<file path="config.mk">
export PLATFORM = ihp-sg13g2
export DESIGN_NAME = mmu_sequencer
export DESIGN_NICKNAME = d
export VERILOG_FILES = /design/src/rtl/mmu_sequencer.sv
export SDC_FILE = /design/constraint.sdc
export NUM_CORES = 1
export LEC_CHECK = 0
export ABC_AREA = 1
export BUFFER_PORTS_ARGS = -buffer_cell sg13g2_buf_2
export CAP_MARGIN = 10
export CELL_PAD_IN_SITES_DETAIL_PLACEMENT = 0
export CELL_PAD_IN_SITES_GLOBAL_PLACEMENT = 1
export CORE_MARGIN = 25
export CORE_UTILIZATION = 36
export DETAILED_ROUTE_END_ITERATION = 6
export PLACE_DENSITY_LB_ADDON = 0.05
export SLEW_MARGIN = 10
export SYNTH_ARGS = -nofsm -noshare
export SYNTH_HDL_FRONTEND = slang
export SYNTH_SLANG_ARGS = --single-unit
</file>
<file path="constraint.sdc">
create_clock -name clk -period 1.5 [get_ports clk]
set_input_delay 0.225 -clock clk [delete_from_list [all_inputs] [get_ports clk]]
set_output_delay 0.225 -clock clk [all_outputs]
set_load 0.01 [all_outputs]
</file>
<file path="src/rtl/mmu_sequencer.sv">
// Sequencer for a SIZE x SIZE weight-stationary mmu_array (SIZE >= 2): loads and swaps
// weights, feeds row-skewed activations and re-aligns column sums into one result per vector.
module mmu_sequencer #(
  parameter int SIZE = 2
) (
  input  logic                   clk,
  input  logic                   rst,
  input  logic                   start,
  input  logic                   keep_weights,
  input  logic [15:0]            num_vectors,
  output logic                   busy,
  output logic                   done,
  input  logic                   w_valid,
  output logic                   w_ready,
  input  logic [SIZE-1:0][7:0]   w_data,
  input  logic                   x_valid,
  output logic                   x_ready,
  input  logic [SIZE-1:0][7:0]   x_data,
  output logic                   y_valid,
  input  logic                   y_ready,
  output logic [SIZE-1:0][31:0]  y_data,
  output logic                   arr_run,
  output logic                   arr_load_weight,
  output logic                   arr_swap_weights,
  output logic [SIZE-1:0][7:0]   arr_weight_in,
  output logic [SIZE-1:0][7:0]   arr_data_in,
  input  logic [SIZE-1:0][31:0]  arr_acc_out
);

  localparam int VP = 2 * SIZE - 1;

  localparam logic [2:0] ST_IDLE   = 3'd0;
  localparam logic [2:0] ST_LOAD   = 3'd1;
  localparam logic [2:0] ST_SWAP   = 3'd2;
  localparam logic [2:0] ST_STREAM = 3'd3;
  localparam logic [2:0] ST_DRAIN  = 3'd4;

  logic [2:0]            state_r, state_s;
  logic [15:0]           remain_r, beat_cnt_r;
  logic [VP-1:0]         vp_r;
  logic                  y_valid_r, done_r;
  logic [SIZE-1:0][31:0] y_data_r, deskew_s;
  logic [SIZE-1:0][7:0]  entry_s;
  logic                  adv_s, accept_s, w_accept_s, drain_done_s;

  // The whole array/skew/deskew pipeline moves only when the output slot can take a value
  assign adv_s        = ((state_r == ST_STREAM) || (state_r == ST_DRAIN)) && (!y_valid_r || y_ready);
  assign x_ready      = (state_r == ST_STREAM) && adv_s && (remain_r != 16'd0);
  assign accept_s     = x_ready && x_valid;
  assign w_accept_s   = (state_r == ST_LOAD) && w_valid;
  assign entry_s      = accept_s ? x_data : '0;
  assign drain_done_s = (state_r == ST_DRAIN) && adv_s && (vp_r == '0);

  assign busy             = (state_r != ST_IDLE);
  assign done             = done_r;
  assign w_ready          = (state_r == ST_LOAD);
  assign arr_load_weight  = w_accept_s;
  assign arr_weight_in    = w_accept_s ? w_data : '0;
  assign arr_swap_weights = (state_r == ST_SWAP);
  assign arr_run          = adv_s;
  assign y_valid          = y_valid_r;
  assign y_data           = y_data_r;

  // Next-state selection for the job FSM
  always_comb begin
    state_s = state_r;
    case (state_r)
      ST_IDLE: begin
        if (start) state_s = keep_weights ? ST_STREAM : ST_LOAD;
        else       state_s = ST_IDLE;
      end
      ST_LOAD: begin
        if (w_accept_s && (beat_cnt_r == 16'(SIZE - 1))) state_s = ST_SWAP;
        else                                             state_s = ST_LOAD;
      end
      ST_SWAP: state_s = ST_STREAM;
      ST_STREAM: begin
        if ((remain_r == 16'd0) || (accept_s && (remain_r == 16'd1))) state_s = ST_DRAIN;
        else                                                          state_s = ST_STREAM;
      end
      ST_DRAIN: begin
        if (drain_done_s) state_s = ST_IDLE;
        else              state_s = ST_DRAIN;
      end
      default: state_s = ST_IDLE;
    endcase
  end

  // FSM state, vector/beat counters and the done pulse
  always_ff @(posedge clk) begin
    if (rst) begin
      state_r    <= ST_IDLE;
      remain_r   <= 16'd0;
      beat_cnt_r <= 16'd0;
      done_r     <= 1'b0;
    end else begin
      state_r <= state_s;
      done_r  <= drain_done_s;
      if ((state_r == ST_IDLE) && start) remain_r <= num_vectors;
      else if (accept_s)                 remain_r <= remain_r - 16'd1;
      if (state_r == ST_IDLE)  beat_cnt_r <= 16'd0;
      else if (w_accept_s)     beat_cnt_r <= beat_cnt_r + 16'd1;
    end
  end

  // Valid pipe and the common output register; the valid tail is registered with the data
  always_ff @(posedge clk) begin
    if (rst) begin
      vp_r      <= '0;
      y_valid_r <= 1'b0;
      y_data_r  <= '0;
    end else if (adv_s) begin
      vp_r      <= {vp_r[VP-2:0], accept_s};
      y_valid_r <= vp_r[VP-1];
      y_data_r  <= deskew_s;
    end
  end

  assign arr_data_in[0] = entry_s[0];

  for (genvar r = 1; r < SIZE; r++) begin : g_skew
    logic [r-1:0][7:0] chain_r;
    // Row r input is delayed by r advance stages
    always_ff @(posedge clk) begin
      if (rst) begin
        chain_r <= '0;
      end else if (adv_s) begin
        chain_r[0] <= entry_s[r];
        for (int k = 1; k < r; k++) chain_r[k] <= chain_r[k-1];
      end
    end
    assign arr_data_in[r] = chain_r[r-1];
  end

  assign deskew_s[SIZE-1] = arr_acc_out[SIZE-1];

  for (genvar c = 0; c < SIZE - 1; c++) begin : g_deskew
    localparam int D = SIZE - 1 - c;
    logic [D-1:0][31:0] chain_r;
    // Earlier columns finish sooner, so they wait SIZE-1-c stages to line up
    always_ff @(posedge clk) begin
      if (rst) begin
        chain_r <= '0;
      end else if (adv_s) begin
        chain_r[0] <= arr_acc_out[c];
        for (int k = 1; k < D; k++) chain_r[k] <= chain_r[k-1];
      end
    end
    assign deskew_s[c] = chain_r[D-1];
  end

endmodule

</file>
==> results of run 1 <==
==> worst min-delay path by stage <==
stage                                  startpoint          to  slack, ns  cells after the start
after global routing              arr_acc_out[57]  y_data[57]     0.0009                      3
after floorplan            g_deskew[0].chain_r[2]   y_data[2]       0.27                      2
after CTS                         arr_acc_out[55]  y_data[55]      0.001                      3
after detailed placement  g_deskew[0].chain_r[27]  y_data[27]       0.28                      2
after global placement    g_deskew[0].chain_r[27]  y_data[27]       0.28                      2
final                             arr_acc_out[63]  y_data[63]       0.02                      3
==> worst reg2reg max path: stages (launching register included) <==
cell      delay (ns)
dfrbpq_1        0.20
nand2_1         0.11
nor3_2          0.12
nand3_1         0.13
nor3_2          0.13
nand4_1         0.15
nor3_2          0.19
nand3_1         0.15
nand2b_1        0.07
nor2b_2         0.10
==> logic make-up after synthesis <==
| group | count (synthesis) |
|---|---|
| AO/OA/AOI/OAI | 253 |
| AND/OR/NAND/NOR | 170 |
| buffers and inverters | 153 |
| flip-flops | 144 |
| XOR/XNOR | 3 |
| other | 1 |
==> layout make-up <==
class	instances	area, sq um	share of cell area [%]
clock buffer	49	1500	8.48
clock inverter	16	87.1	0.491
inverter	100	553	3.12
multi-input combinational	426	3920	22.1
sequential	144	7060	39.8
tie	144	1050	5.89
timing repair buffer	379	3560	20.1
==> placed cells by master, fill, tap and decap left out, types with 6 or more instances in the layout <==
cell type | Yosys | routed
nor2b_1 | 33 | 30
nor2_1 | 43 | 38
dlygate4sd3_1 | 0 | 16
buf_8 | 0 | 42
buf_16 | 0 | 17
nor3_2 | 4 | 7
inv_1 | 99 | 111
dfrbpq_1 | 144 | 139
o21ai_1 | 116 | 116
a21oi_1 | 127 | 127
a22oi_1 | 9 | 9
nor2_2 | 2 | 7
tiehi | 1 | 144
nor3_1 | 24 | 21
nand2_1 | 32 | 28
buf_2 | 2 | 244
nand2_2 | 2 | 6
buf_1 | 50 | 104
nand3_1 | 7 | 7
==> registers in the layout (all words and copies together) (netlist names) <==
register / cells
beat_cnt_r: 16
done: 1
g_deskew.chain_r: 32
g_skew.chain_r: 8
remain_r: 16
state_r: 3
vp_r: 3
y_data: 64
y_valid: 1
==> timing repair <==
item,in CTS,in global routing
pin swaps,7,9
endpoints found under the setup margin,28,72
gates cloned,0,0
endpoints found under the hold margin,16,1
gates resized for setup,32,18
hold buffers,15,1
setup buffers,29,8
==> where the power goes <==
part	switching [uW]	total (uW)	internal, uW
Combinational	628	1160	532
Clock	1370	4570	3190
Sequential	81.0	5630	5550
Total	2080	11400	9270
==> through the flow <==
stage	TNS, ns	setup slack (ns)	utilization, %	hold WS [ns]
6_report	-0.758	-0.0946	55.3	0.0234
5_1_grt	-2.07	-0.210	55.3	0.000903
4_1_cts	-1.07	-0.108	55.2	0.00113
3_5_place_dp	-0.113	-0.0199	48.3	0.277
3_3_place_gp	0	0.0588	48.3	0.278
2_1_floorplan	0	0.0264	-	0.269
==> per-layer routing <==
| layer | up-vias | track usage [%] | part of all wire [%] |
|---|---|---|---|
| Metal3 | 21 | 13.5 | 52 |
| Metal1 | 3433 | - | - |
| Metal4 | 0 | 0 | 0.24 |
| Metal2 | 2593 | 15.2 | 48 |
| Metal5 | - | 0 | 0 |
==> flow_results.org, run 1 <==
** Status
- The checks that failed: fanout limit, setup timing.
- The flow ran to the end, but the final reports show violations.

** Floorplan
- The core region is between 30,000 and 40,000 sq um.
- Row generation in the floorplan step produced 47 rows.
- Top Ports :: 223
- Die span in x :: between 200 and 250 um
- Num tapcells :: 0
- Measured along the y axis, the die boundary spans 231 um.
- The floorplan step defined a die boundary enclosing roughly 54,000 sq um.
- For this configuration, the core starts out at a cell density of between 30% and 40%.

** Routing
- For this block, the via count after detailed routing is about 6,000.
- The count of nets left with antenna violations once routing finished came out at 0.
- Detailed-routed wire length on Metal3 :: around 15 mm
- Drt first pass iters :: 4
- Metal2 wire length :: about 14 mm
- The first routing iteration left roughly 130 violations.
- In the routed design, unresolved DRC markers number 0.
- Summed over all layers, the routed wires come to 29.3 mm.
- Average via count per standard cell :: 4.81
- Metal4 wire length :: 70 um
- Average wire per standard cell :: 23.3 um

** Logic synthesis
- Share of synthesized cell area in and, or, nand and nor gates :: between 10% and 20%
- In this run the mean area of a mapped cell was ~16 sq um.
- Post-synthesis register bit count :: 144
- Main synth FF type :: dfrbpq_1
- Synthesis handed over a netlist of around 720 instances.
- Cell Area, Synth :: between 10,000 and 15,000 sq um
- The synthesized netlist devotes 19.5% of its cell area to compound gates.
- Number of distinct library cell variants in the gate-level netlist after synthesis :: 28
- Dominant cell type by area after synthesis :: dfrbpq_1
- After synthesis, the share of cell area in mux cells is 0%.
- Of the total synthesized cell area, the portion taken by XOR and XNOR cells is less than 1%.
- Yosys top cell area share :: 59.6%
- Top cells by area, synth :: dfrbpq_1 60%, a21oi_1 9.7%, o21ai_1 8.9%, inv_1 4.5%, buf_1 3.1%
- By area, the combinational part of the netlist is dominated by compound AO/OA/AOI/OAI gates.
- List of most frequent post-synthesis cells :: 144 x dfrbpq_1, 127 x a21oi_1, 116 x o21ai_1, 99 x inv_1, 50 x buf_1
- For this run, the number of Yosys warnings is 1.
- Summing the sequential cell areas from Yosys gives 59.6% of the chip area.
- By instance count, the leading cell after synthesis is dfrbpq_1.

** Setup path
- Walking the worst path, the cells encountered are nor4_2, nand2_2, nor3_2, nand2_2, nor2_2, nor3_2, inv_2, buf_8, nor2b_1, buf_2.
- The largest single stage delay on the critical path is 0.19 ns.
- Critical Path Start Type :: flop
- Setup crit start :: remain_r[4]
- Slowest library cell on the worst path :: nor4_2
- The critical path ends at arr_data_in[6].
- In this run the critical register-to-register path is captured at beat_cnt_r[15].
- In this run the register-to-register setup slack is 0.03 ns.
- Worst Path Max Fanout :: 8
- STA puts the critical path data required time at 1.27 ns.
- The worst register-to-register path has a depth of 9.
- Worst R2R Start :: beat_cnt_r[1]
- STA puts the critical path data arrival time at 1.37 ns.
- Grouping stages by cell kind, the critical path spends the most delay in simple AND/OR/NAND/NOR gates.
- The worst setup path is captured at an output pin.
- Type of the setup path with the least slack :: flop to output pin
- The critical path crosses 10 cells after its start point.
- Combined buffer and inverter count along the critical path :: 3

** Timing
- Period Utilization, post-route :: 106%
- Setup slack on the critical path of the routed design comes to -0.0946 ns.
- Based on the critical path, the design can be clocked at up to 0.627 GHz.
- Setup violations remaining at the end of the flow were counted as 9.
- Worst-margin pin slew :: 0.304 ns
- Unrepaired setup endpoints after global routing :: true
- Maximum clock skew at final layout :: 0.00623 ns
- The hold violation count in the final report came to 0.
- The worst path in the final design needs a cycle of 1.59 ns, including I/O delays and setup.
- In this run the tightest slew margin relative to its limit is 87.9%.
- The number of max-fanout violations in the final report came to 1.
- The max-slew violation count was 0.

** Clocking
- Clk slew on worst S/H paths :: roughly 0.030 ns
- H-tree lvl count :: 5
- TritonCTS created 49 clock buffers.
- Clock insertion delay at the later pin of the skew report :: 0.37 ns
- Buffer cell driving the clock tree root :: buf_8
- No sink is reached through more buffers than the 3 on the longest clock path.
- Clock net sink count :: 144
- TritonCTS built the clock tree.

** Final layout
- Counting the fill cells in the layout gives 1,861.
- Once layout is done, the placed cells without fillers occupy 17,700 sq um.
- Total inserted antenna cells :: 0
- Layout net count :: around 1,400
- Compared with the post-synthesis result, the final layout area differs by 49.7%.
- In the final layout, the share of cells above drive strength 1 is between 20% and 30%.
- The finished layout holds 1,258 standard cells, fillers aside.

** Place
- Final HPWL DP :: ~23 mm
- After detailed placement, the total cell area comes to 15,500 sq um.
- Port bufs :: roughly 220
- Final weighted congestion of routability-driven global placement :: between 0.5 and 0.6
- Placed cell count :: about 1,200

** Power and ir drop
- The analysis attributes to cell leakage a power of roughly 1 uW.
- Final Total Pwr :: about 11,000 uW
- In this run the power density over the cells is 640 nW/um^2.
- IR Drop Worst-Case VDD :: about 10,000 uV

** Global route
- The first global-routing pass estimated 44.0 mm of wire.
- Via count of the first global-routing pass :: 6,580
- Pin count of the biggest net entering global routing :: 17
- GRT Resource Usage Total :: 7.14%
- The initial antenna violation count came to 0.
- After global routing the overflow that remains totals 0.

** Min path
- In this run the worst hold path is classified as input pin to flop.

** Run
- The tool flagged a number of max-cap violations equal to 0.
Note: power is estimated with default switching activity, not from simulation.
==> inputs of run 2 (changes only) <==
CELL_PAD_IN_SITES_GLOBAL_PLACEMENT = 2   (was 1)
CORE_UTILIZATION = 30   (was 36)
==> flow_results.org, run 2 (synthesis results as in run 1) <==
** Status
- The run finished, with violations left.
- The checks that failed: fanout limit, setup timing.

** Floorplan
- Top Ports :: 223 (unchanged)
- The area of the core came to 39,000 sq um (+22%).
- Floorplan die height :: 249 um (+7.5%)
- Die span in x :: 249 um (+7.5%)
- The tap cell count is 0 (unchanged).
- The full die area came to 61,900 sq um (+16%).
- The number of rows in the core area is 52 (+11%).
- Effective utilization at floorplan :: 30.4% (-6.5 points)

** Final layout
- The number of flip-flops under the largest register name came to 64 (unchanged).
- The area of all placed cells without fillers came to 18,500 sq um (+4.5%).
- Signed area change from the synthesized netlist to the final layout :: 56.4%
- The fill cell total of the finished layout was 2,409 (+29%).
- The number of antenna cells inserted came to 0 (unchanged).
- The library cell used most frequently in the layout, excluding fill and tap cells, is buf_2.
- Most frequent cells in the layout :: 250 x buf_2, 144 x tiehi, 140 x dfrbpq_1
- The number of nets in the finished design came to 1,411 (+3.5%).
- The fraction of final layout cells with drive strength greater than 1 is 29.3% (+2.1 points).

** Timing
- Number of failing hold endpoints at the final stage :: 0 (unchanged)
- Setup TNS after final layout :: -1.01 ns (-0.252 ns)
- Fin Hold WS :: 0.0261 ns (+0.00269 ns)
- The share of the clock period used by the worst path came to 107% (+0.71 points).
- The max-slew violation count is 0 (unchanged).
- Final Critical Period :: 1.61 ns (+0.0106 ns)
- Setup repair after global routing could not meet its margin everywhere.
- Worst-margin pin slew :: 0.260 ns (-0.0439 ns)
- The final count of negative-setup-slack endpoints was 14 (+5).
- The worst-case setup margin in the final layout came to -0.105 ns (-0.0106 ns).
- Highest achievable clock rate :: 0.623 GHz (-0.66%)
- Maximum clock skew at final layout :: 0.00724 ns (+0.00101 ns)
- The number of max-fanout violations in the final report came to 1 (unchanged).
- The max-slew headroom at the worst pin was 89.6% (+1.7 points).

** Setup path
- Critical Path Start Type :: flop
- Capturing element type of the critical path :: output pin
- Data arrival time at the worst-slack endpoint :: 1.38 ns (about the same)
- The critical path in this run is classified as flop to output pin.
- The endpoint required time on the critical path is 1.27 ns (about the same).
- The largest fanout on the critical path is 8 (unchanged).

** Clocking
- The H-tree level count was 5 (unchanged).
- The number of sinks on the clock net came to 144 (unchanged).
- The buffer depth of the longest clock path was 3 (unchanged).
- CTS Buf Count :: 49 (unchanged)
- In this run the clock root is driven by a buf_8.
- TritonCTS built the clock tree.
- Clk slew on worst S/H paths :: 0.02 ns (about the same)
- The clock latency of the later-clocked register in the worst-skew pair was 0.37 ns (about the same).

** Routing
- The via density per instance was 4.75 (-1.1%).
- Detailed-route wire length :: 31.1 mm (+6.2%)
- DRC violations left :: 0 (unchanged)
- The DRC marker count from the first detailed-route iteration came to 195 (+56%).
- DRT antenna net count :: 0 (unchanged)
- Drt first pass iters :: 4 (unchanged)
- The length of routed wiring on Metal2 is 15.4 mm (+10%).
- The final routed wire length divided by cell count came to 23.8 um (+2.3%).
- Routed signal wires occupy layers up through Metal4.
- The overall via count from detail_route was 6,207 (+2.6%).
- The Metal3 wire length came to 15.7 mm (+2.6%).
- Metal4 wire length :: 65 um (-7.1%)

** Global route
- The initial antenna violation count is 0 (unchanged).
- Via count of the first global-routing pass :: 6,807 (+3.4%)
- The total routing usage reported by global routing is 6.66% (-0.48 points).
- The wire length of the first global-routing pass is 46.7 mm (+6.2%).
- The total congestion overflow was 0 (unchanged).
- Pin count of the biggest net entering global routing :: 17 (unchanged)

** Place
- Port bufs :: 222 (unchanged)
- Final HPWL DP :: 24.4 mm (+4.6%)
- The cell area reported after detailed placement is 15,700 sq um (+1.4%).
- The final weighted congestion in routability-driven placement was 0.600 (+3.0%).

** Power and ir drop
- The power per standard cell area is 625 nW/um^2 (-2.5%).
- Proportion of power drawn by the clock network :: 39.7% (-0.5 points)
- Net Sw Power :: 2160 uW (+3.8%)
- The total power of the final layout came to 11,600 uW (+1.9%).
- The largest vdd supply drop was 9770 uV (-6.2%).
- The internal power is 9400 uW (+1.4%).
- Proportion of power drawn by flip-flops and latches :: 48.6% (-1.0 points)
- Leak Pwr :: 1.38 uW (+38%)
- Sw Share :: 18.7% (+0.35 points)
- The power share of the combinational group came to 11.7% (+1.5 points).

** Run
- Max Cap Violations :: 0 (unchanged)

** Min path
- The worst hold path belongs to the class input pin to flop.
-- run 2: changes by cell type in the layout (fill, tap and decap cells not counted), moves of 5 or more --
cell / previous run / this run
buf_8: 42 / 48
nor2b_1: 30 / 18
buf_1: 104 / 131
nor2b_2: 3 / 15
buf_16: 17 / 22
nor2_1: 38 / 33
nand2_1: 28 / 23
nor2_2: 7 / 12
nand2_2: 6 / 11
buf_2: 244 / 250
-- run 2: repair_timing --
action / CTS / global route
setup buffers: 55 / 26
pin swaps: 21 / 24
hold buffers: 19 / 1
hold endpoints to repair: 19 / 1
endpoints found under the setup margin: 44 / 69
gates resized for setup: 39 / 66
-- run 2: worst paths after layout --
| path | cells past startpoint | slack [ns] | to | from |
|---|---|---|---|---|
| worst min register to register | 2 | 0.28 | y_data[27] | g_deskew[0].chain_r[27] |
| worst min-delay path | 3 | 0.03 | y_data[54] | arr_acc_out[54] |
| worst max register to register | 13 | -0.04 | beat_cnt_r[14] | state_r[2] |
| worst max-delay path | 11 | -0.11 | arr_data_in[1] | state_r[2] |
-- run 2: area by class of cell --
type	count	area, sq um	share of cell area, %
Clock buffer	49	1500	8.12
Clock inverter	16	87.1	0.470
Inverter	100	562	3.04
Multi-Input combinational cell	426	4020	21.7
Sequential cell	144	7060	38.1
Tie cell	144	1050	5.64
Timing Repair Buffer	427	4240	22.9
-- run 2: worst max-delay path, cell delays in order (launching register included) --
cell	delay, ns
dfrbpq_2	0.19
inv_4	0.03
nand2_2	0.06
nor2_2	0.06
buf_1	0.08
nand2_2	0.06
buf_2	0.10
nor3_2	0.14
inv_4	0.06
buf_16	0.08
nor2b_1	0.06
buf_2	0.09
-- run 2: metal layers --
layer   global-route usage, %  vias up
Metal2                   14.6     2665
Metal1                      -     3520
Metal5                      0        -
Metal3                   12.2       22
Metal4                      0        0
-- run 2: through the flow --
stage,util [%],setup slack (ns),instances
2_1_floorplan,-,0.0264,867
3_3_place_gp,40.2,-0.0478,1174
3_5_place_dp,40.3,-0.138,1177
4_1_cts,46.5,-0.174,1308
5_1_grt,47.5,-0.203,1306
6_report,47.5,-0.105,1306
-- run 2: power by group through the flow --
stage	clock [uW]	sequential, uW	combinational [uW]
2_1_floorplan	0	5680	522
3_3_place_gp	0	5660	1110
3_5_place_dp	0	5660	1110
4_1_cts	4690	5620	1280
5_1_grt	4900	5630	1520
6_report	4590	5620	1360
==> inputs of run 3 (changes only) <==
MAX_ROUTING_LAYER = Metal4   (was not set)
==> flow_results.org, run 3 (synthesis results as in run 1) <==
** Timing
- The hold violation count in the final report is 0 (unchanged).
- The share of the clock period used by the worst path came to 108% (+0.88 points).
- The number of max-fanout violations in the final report came to 1 (unchanged).
- Highest achievable clock rate :: 0.618 GHz (-0.81%)
- The minimum period implied by the final worst setup slack came to 1.62 ns (+0.0131 ns).
- Maximum clock skew at final layout :: 0.00755 ns (+0.000305 ns)
- The final count of negative-setup-slack endpoints was 15 (+1).
- The total negative setup slack is -1.17 ns (-0.163 ns).
- Worst-margin pin slew :: 0.263 ns (+0.00259 ns)
- Slew Limit Fails :: 0 (unchanged)
- The max-slew headroom at the worst pin is 89.5% (-0.10 points).
- Final worst slack :: -0.118 ns (-0.0131 ns)
- Unrepaired setup endpoints after global routing :: true

** Clocking
- Clock net sink count :: 144 (unchanged)
- CTS Buf Count :: 49 (unchanged)
- Clock insertion delay at the later pin of the skew report :: 0.37 ns (about the same)
- Buffer cell driving the clock tree root :: buf_8
- Maximum count of clock buffers along a single path :: 3 (unchanged)
- The H-tree level count came to 5 (unchanged).
- The CTS clock-pin slew for the worst setup and hold paths is 0.03 ns (about the same).
- CTS tree :: built

** Place
- Port bufs :: 222 (unchanged)
- The post-detailed-placement half-perimeter wirelength was 24.4 mm (unchanged).
- The final weighted congestion in routability-driven placement is 0.753 (+25%).
- The placed instance count is 1,177 (unchanged).

** Routing
- Number of violations reported at the end of detailed-routing iteration 0 :: 210 (+7.7%)
- Average wire per standard cell :: 23.8 um (about the same)
- Drt first pass iters :: 4 (unchanged)
- DRT antenna net count :: 0 (unchanged)
- The overall via count from detail_route came to 6,248 (+0.66%).
- The final routed wirelength across all metal layers came to 31.1 mm (+0.11%).
- The via density per instance came to 4.78 (+0.58%).
- DRC violations left :: 0 (unchanged)

** Global route
- The total routing usage reported by global routing came to 9.21% (+2.5 points).
- The via count of the first global-routing pass was 6,875 (+1.0%).
- First-pass GRT wire length :: 46.8 mm (about the same)
- Remaining global-route overflow :: 0 (unchanged)
- Pin count of the biggest net entering global routing :: 17 (unchanged)
- The initial antenna violation count came to 0 (unchanged).

** Setup path
- The worst setup path is launched from a flop.
- Req. time, crit path :: 1.27 ns (about the same)
- Data arrival time at the worst-slack endpoint :: 1.39 ns (about the same)
- STA classifies the critical path endpoint as an output pin.
- The largest fanout on the critical path is 8 (unchanged).
- Type of the setup path with the least slack :: flop to output pin

** Power and ir drop
- Power density of the placed cells :: 624 nW/um^2 (about the same)
- Cell-internal power :: 9410 uW (about the same)
- The total leakage power came to 1.38 uW (about the same).
- Net Sw Power :: 2170 uW (about the same)
- Proportion of power drawn by flip-flops and latches :: 48.6% (about the same)
- The fraction of power spent switching nets was 18.7% (about the same).
- The largest vdd supply drop came to 9770 uV (about the same).
- The clock network fraction of design power was 39.7% (about the same).
- The power share of the combinational group came to 11.8% (about the same).
- The total power of the final layout is 11,600 uW (about the same).

** Status
- Violated checks :: fanout limit, setup timing
- The flow ran to the end, but the final reports show violations.

** Final layout
- The number of nets in the finished design came to 1,412 (+0.071%).
- The library cell used most frequently in the layout, excluding fill and tap cells, is buf_2.
- The number of flip-flops under the largest register name came to 64 (unchanged).
- The fraction of final layout cells with drive strength greater than 1 came to 29.4% (+0.054 points).
- Number of cells in the finished layout apart from fillers :: 1,307 (+0.077%)
- The area growth from synthesis to final layout came to 56.5% (about the same).
- The number of antenna cells inserted came to 0 (unchanged).
- Most frequent cells in the layout :: 251 x buf_2, 144 x tiehi, 140 x dfrbpq_1

** Floorplan
- Top Ports :: 223 (unchanged)
- The number of rows in the core area came to 52 (unchanged).
- Die footprint :: 61,900 sq um (unchanged)
- The effective utilization at floorplan was 30.4% (unchanged).
- The area of the core is 39,000 sq um (unchanged).
- Num tapcells :: 0 (unchanged)
- Die span in x :: 249 um (unchanged)
- The y dimension of the die came to 249 um (unchanged).

** Run
- The max-cap check violation count came to 0 (unchanged).

** Min path
- Worst min path class :: input pin to flop
## run 3: per-layer routing
| metal | wire [um] | GRT usage (%) | part of all wire [%] |
|---|---|---|---|
| Metal5 | 0 | - | 0 |
| Metal3 | 15700 | 12.2 | 50 |
| Metal2 | 15300 | 14.6 | 49 |
| Metal4 | 93 | 0 | 0.30 |
## run 3: final timing paths
kind | cells past startpoint | endpoint | slack, ns | from
min | 3 | y_data[54] | 0.03 | arr_acc_out[54]
min reg2reg | 2 | y_data[27] | 0.28 | g_deskew[0].chain_r[27]
max reg2reg | 17 | remain_r[15] | -0.05 | remain_r[4]
max | 11 | arr_data_in[1] | -0.12 | remain_r[4]
## run 3: area by class of cell
class	instances	area (sq um)
Clock buffer	49	1500
Clock inverter	16	87.1
Fill cell	2407	20400
Inverter	100	566
Multi-Input combinational cell	426	4020
Sequential cell	144	7060
Tie cell	144	1050
Timing Repair Buffer	428	4250
## run 3: what timing repair did
item / 4_1_cts / 5_1_grt
gates cloned: 0 / 0
endpoints found under the hold margin: 19 / 1
hold buffers: 19 / 1
resized for setup: 39 / 67
pin swaps: 21 / 24
setup buffers: 55 / 27
endpoints found under the setup margin: 44 / 69
## run 3: power by group through the flow
stage / Clock, uW / Sequential (uW) / Combinational [uW]
3_5_place_dp: 0 / 5660 / 1110
6_report: 4590 / 5620 / 1360
5_1_grt: 4900 / 5630 / 1530
2_1_floorplan: 0 / 5680 / 522
3_3_place_gp: 0 / 5660 / 1110
4_1_cts: 4690 / 5620 / 1280
## run 3: metrics by stage
stage               util (%)  setup slack, ns  instance area [sq um]  hold slack [ns]
finish                  47.6           -0.118                  18500           0.0277
global route            47.6           -0.216                  18500          0.00464
CTS                     46.5           -0.174                  18100          0.00141
detailed placement      40.3           -0.138                  15700            0.282
global placement        40.2          -0.0478                  15700            0.280
floorplan                  -           0.0264                  12900            0.269
## run 3: worst max-delay path, stage by stage, from the launching register on
cell      delay (ns)
dfrbpq_1        0.18
nor4_2          0.15
buf_2           0.11
nand2_2         0.05
nor3_2          0.10
nand2_2         0.08
nor2_2          0.07
nor3_2          0.05
inv_4           0.04
buf_16          0.07
nor2b_1         0.03
buf_2           0.08
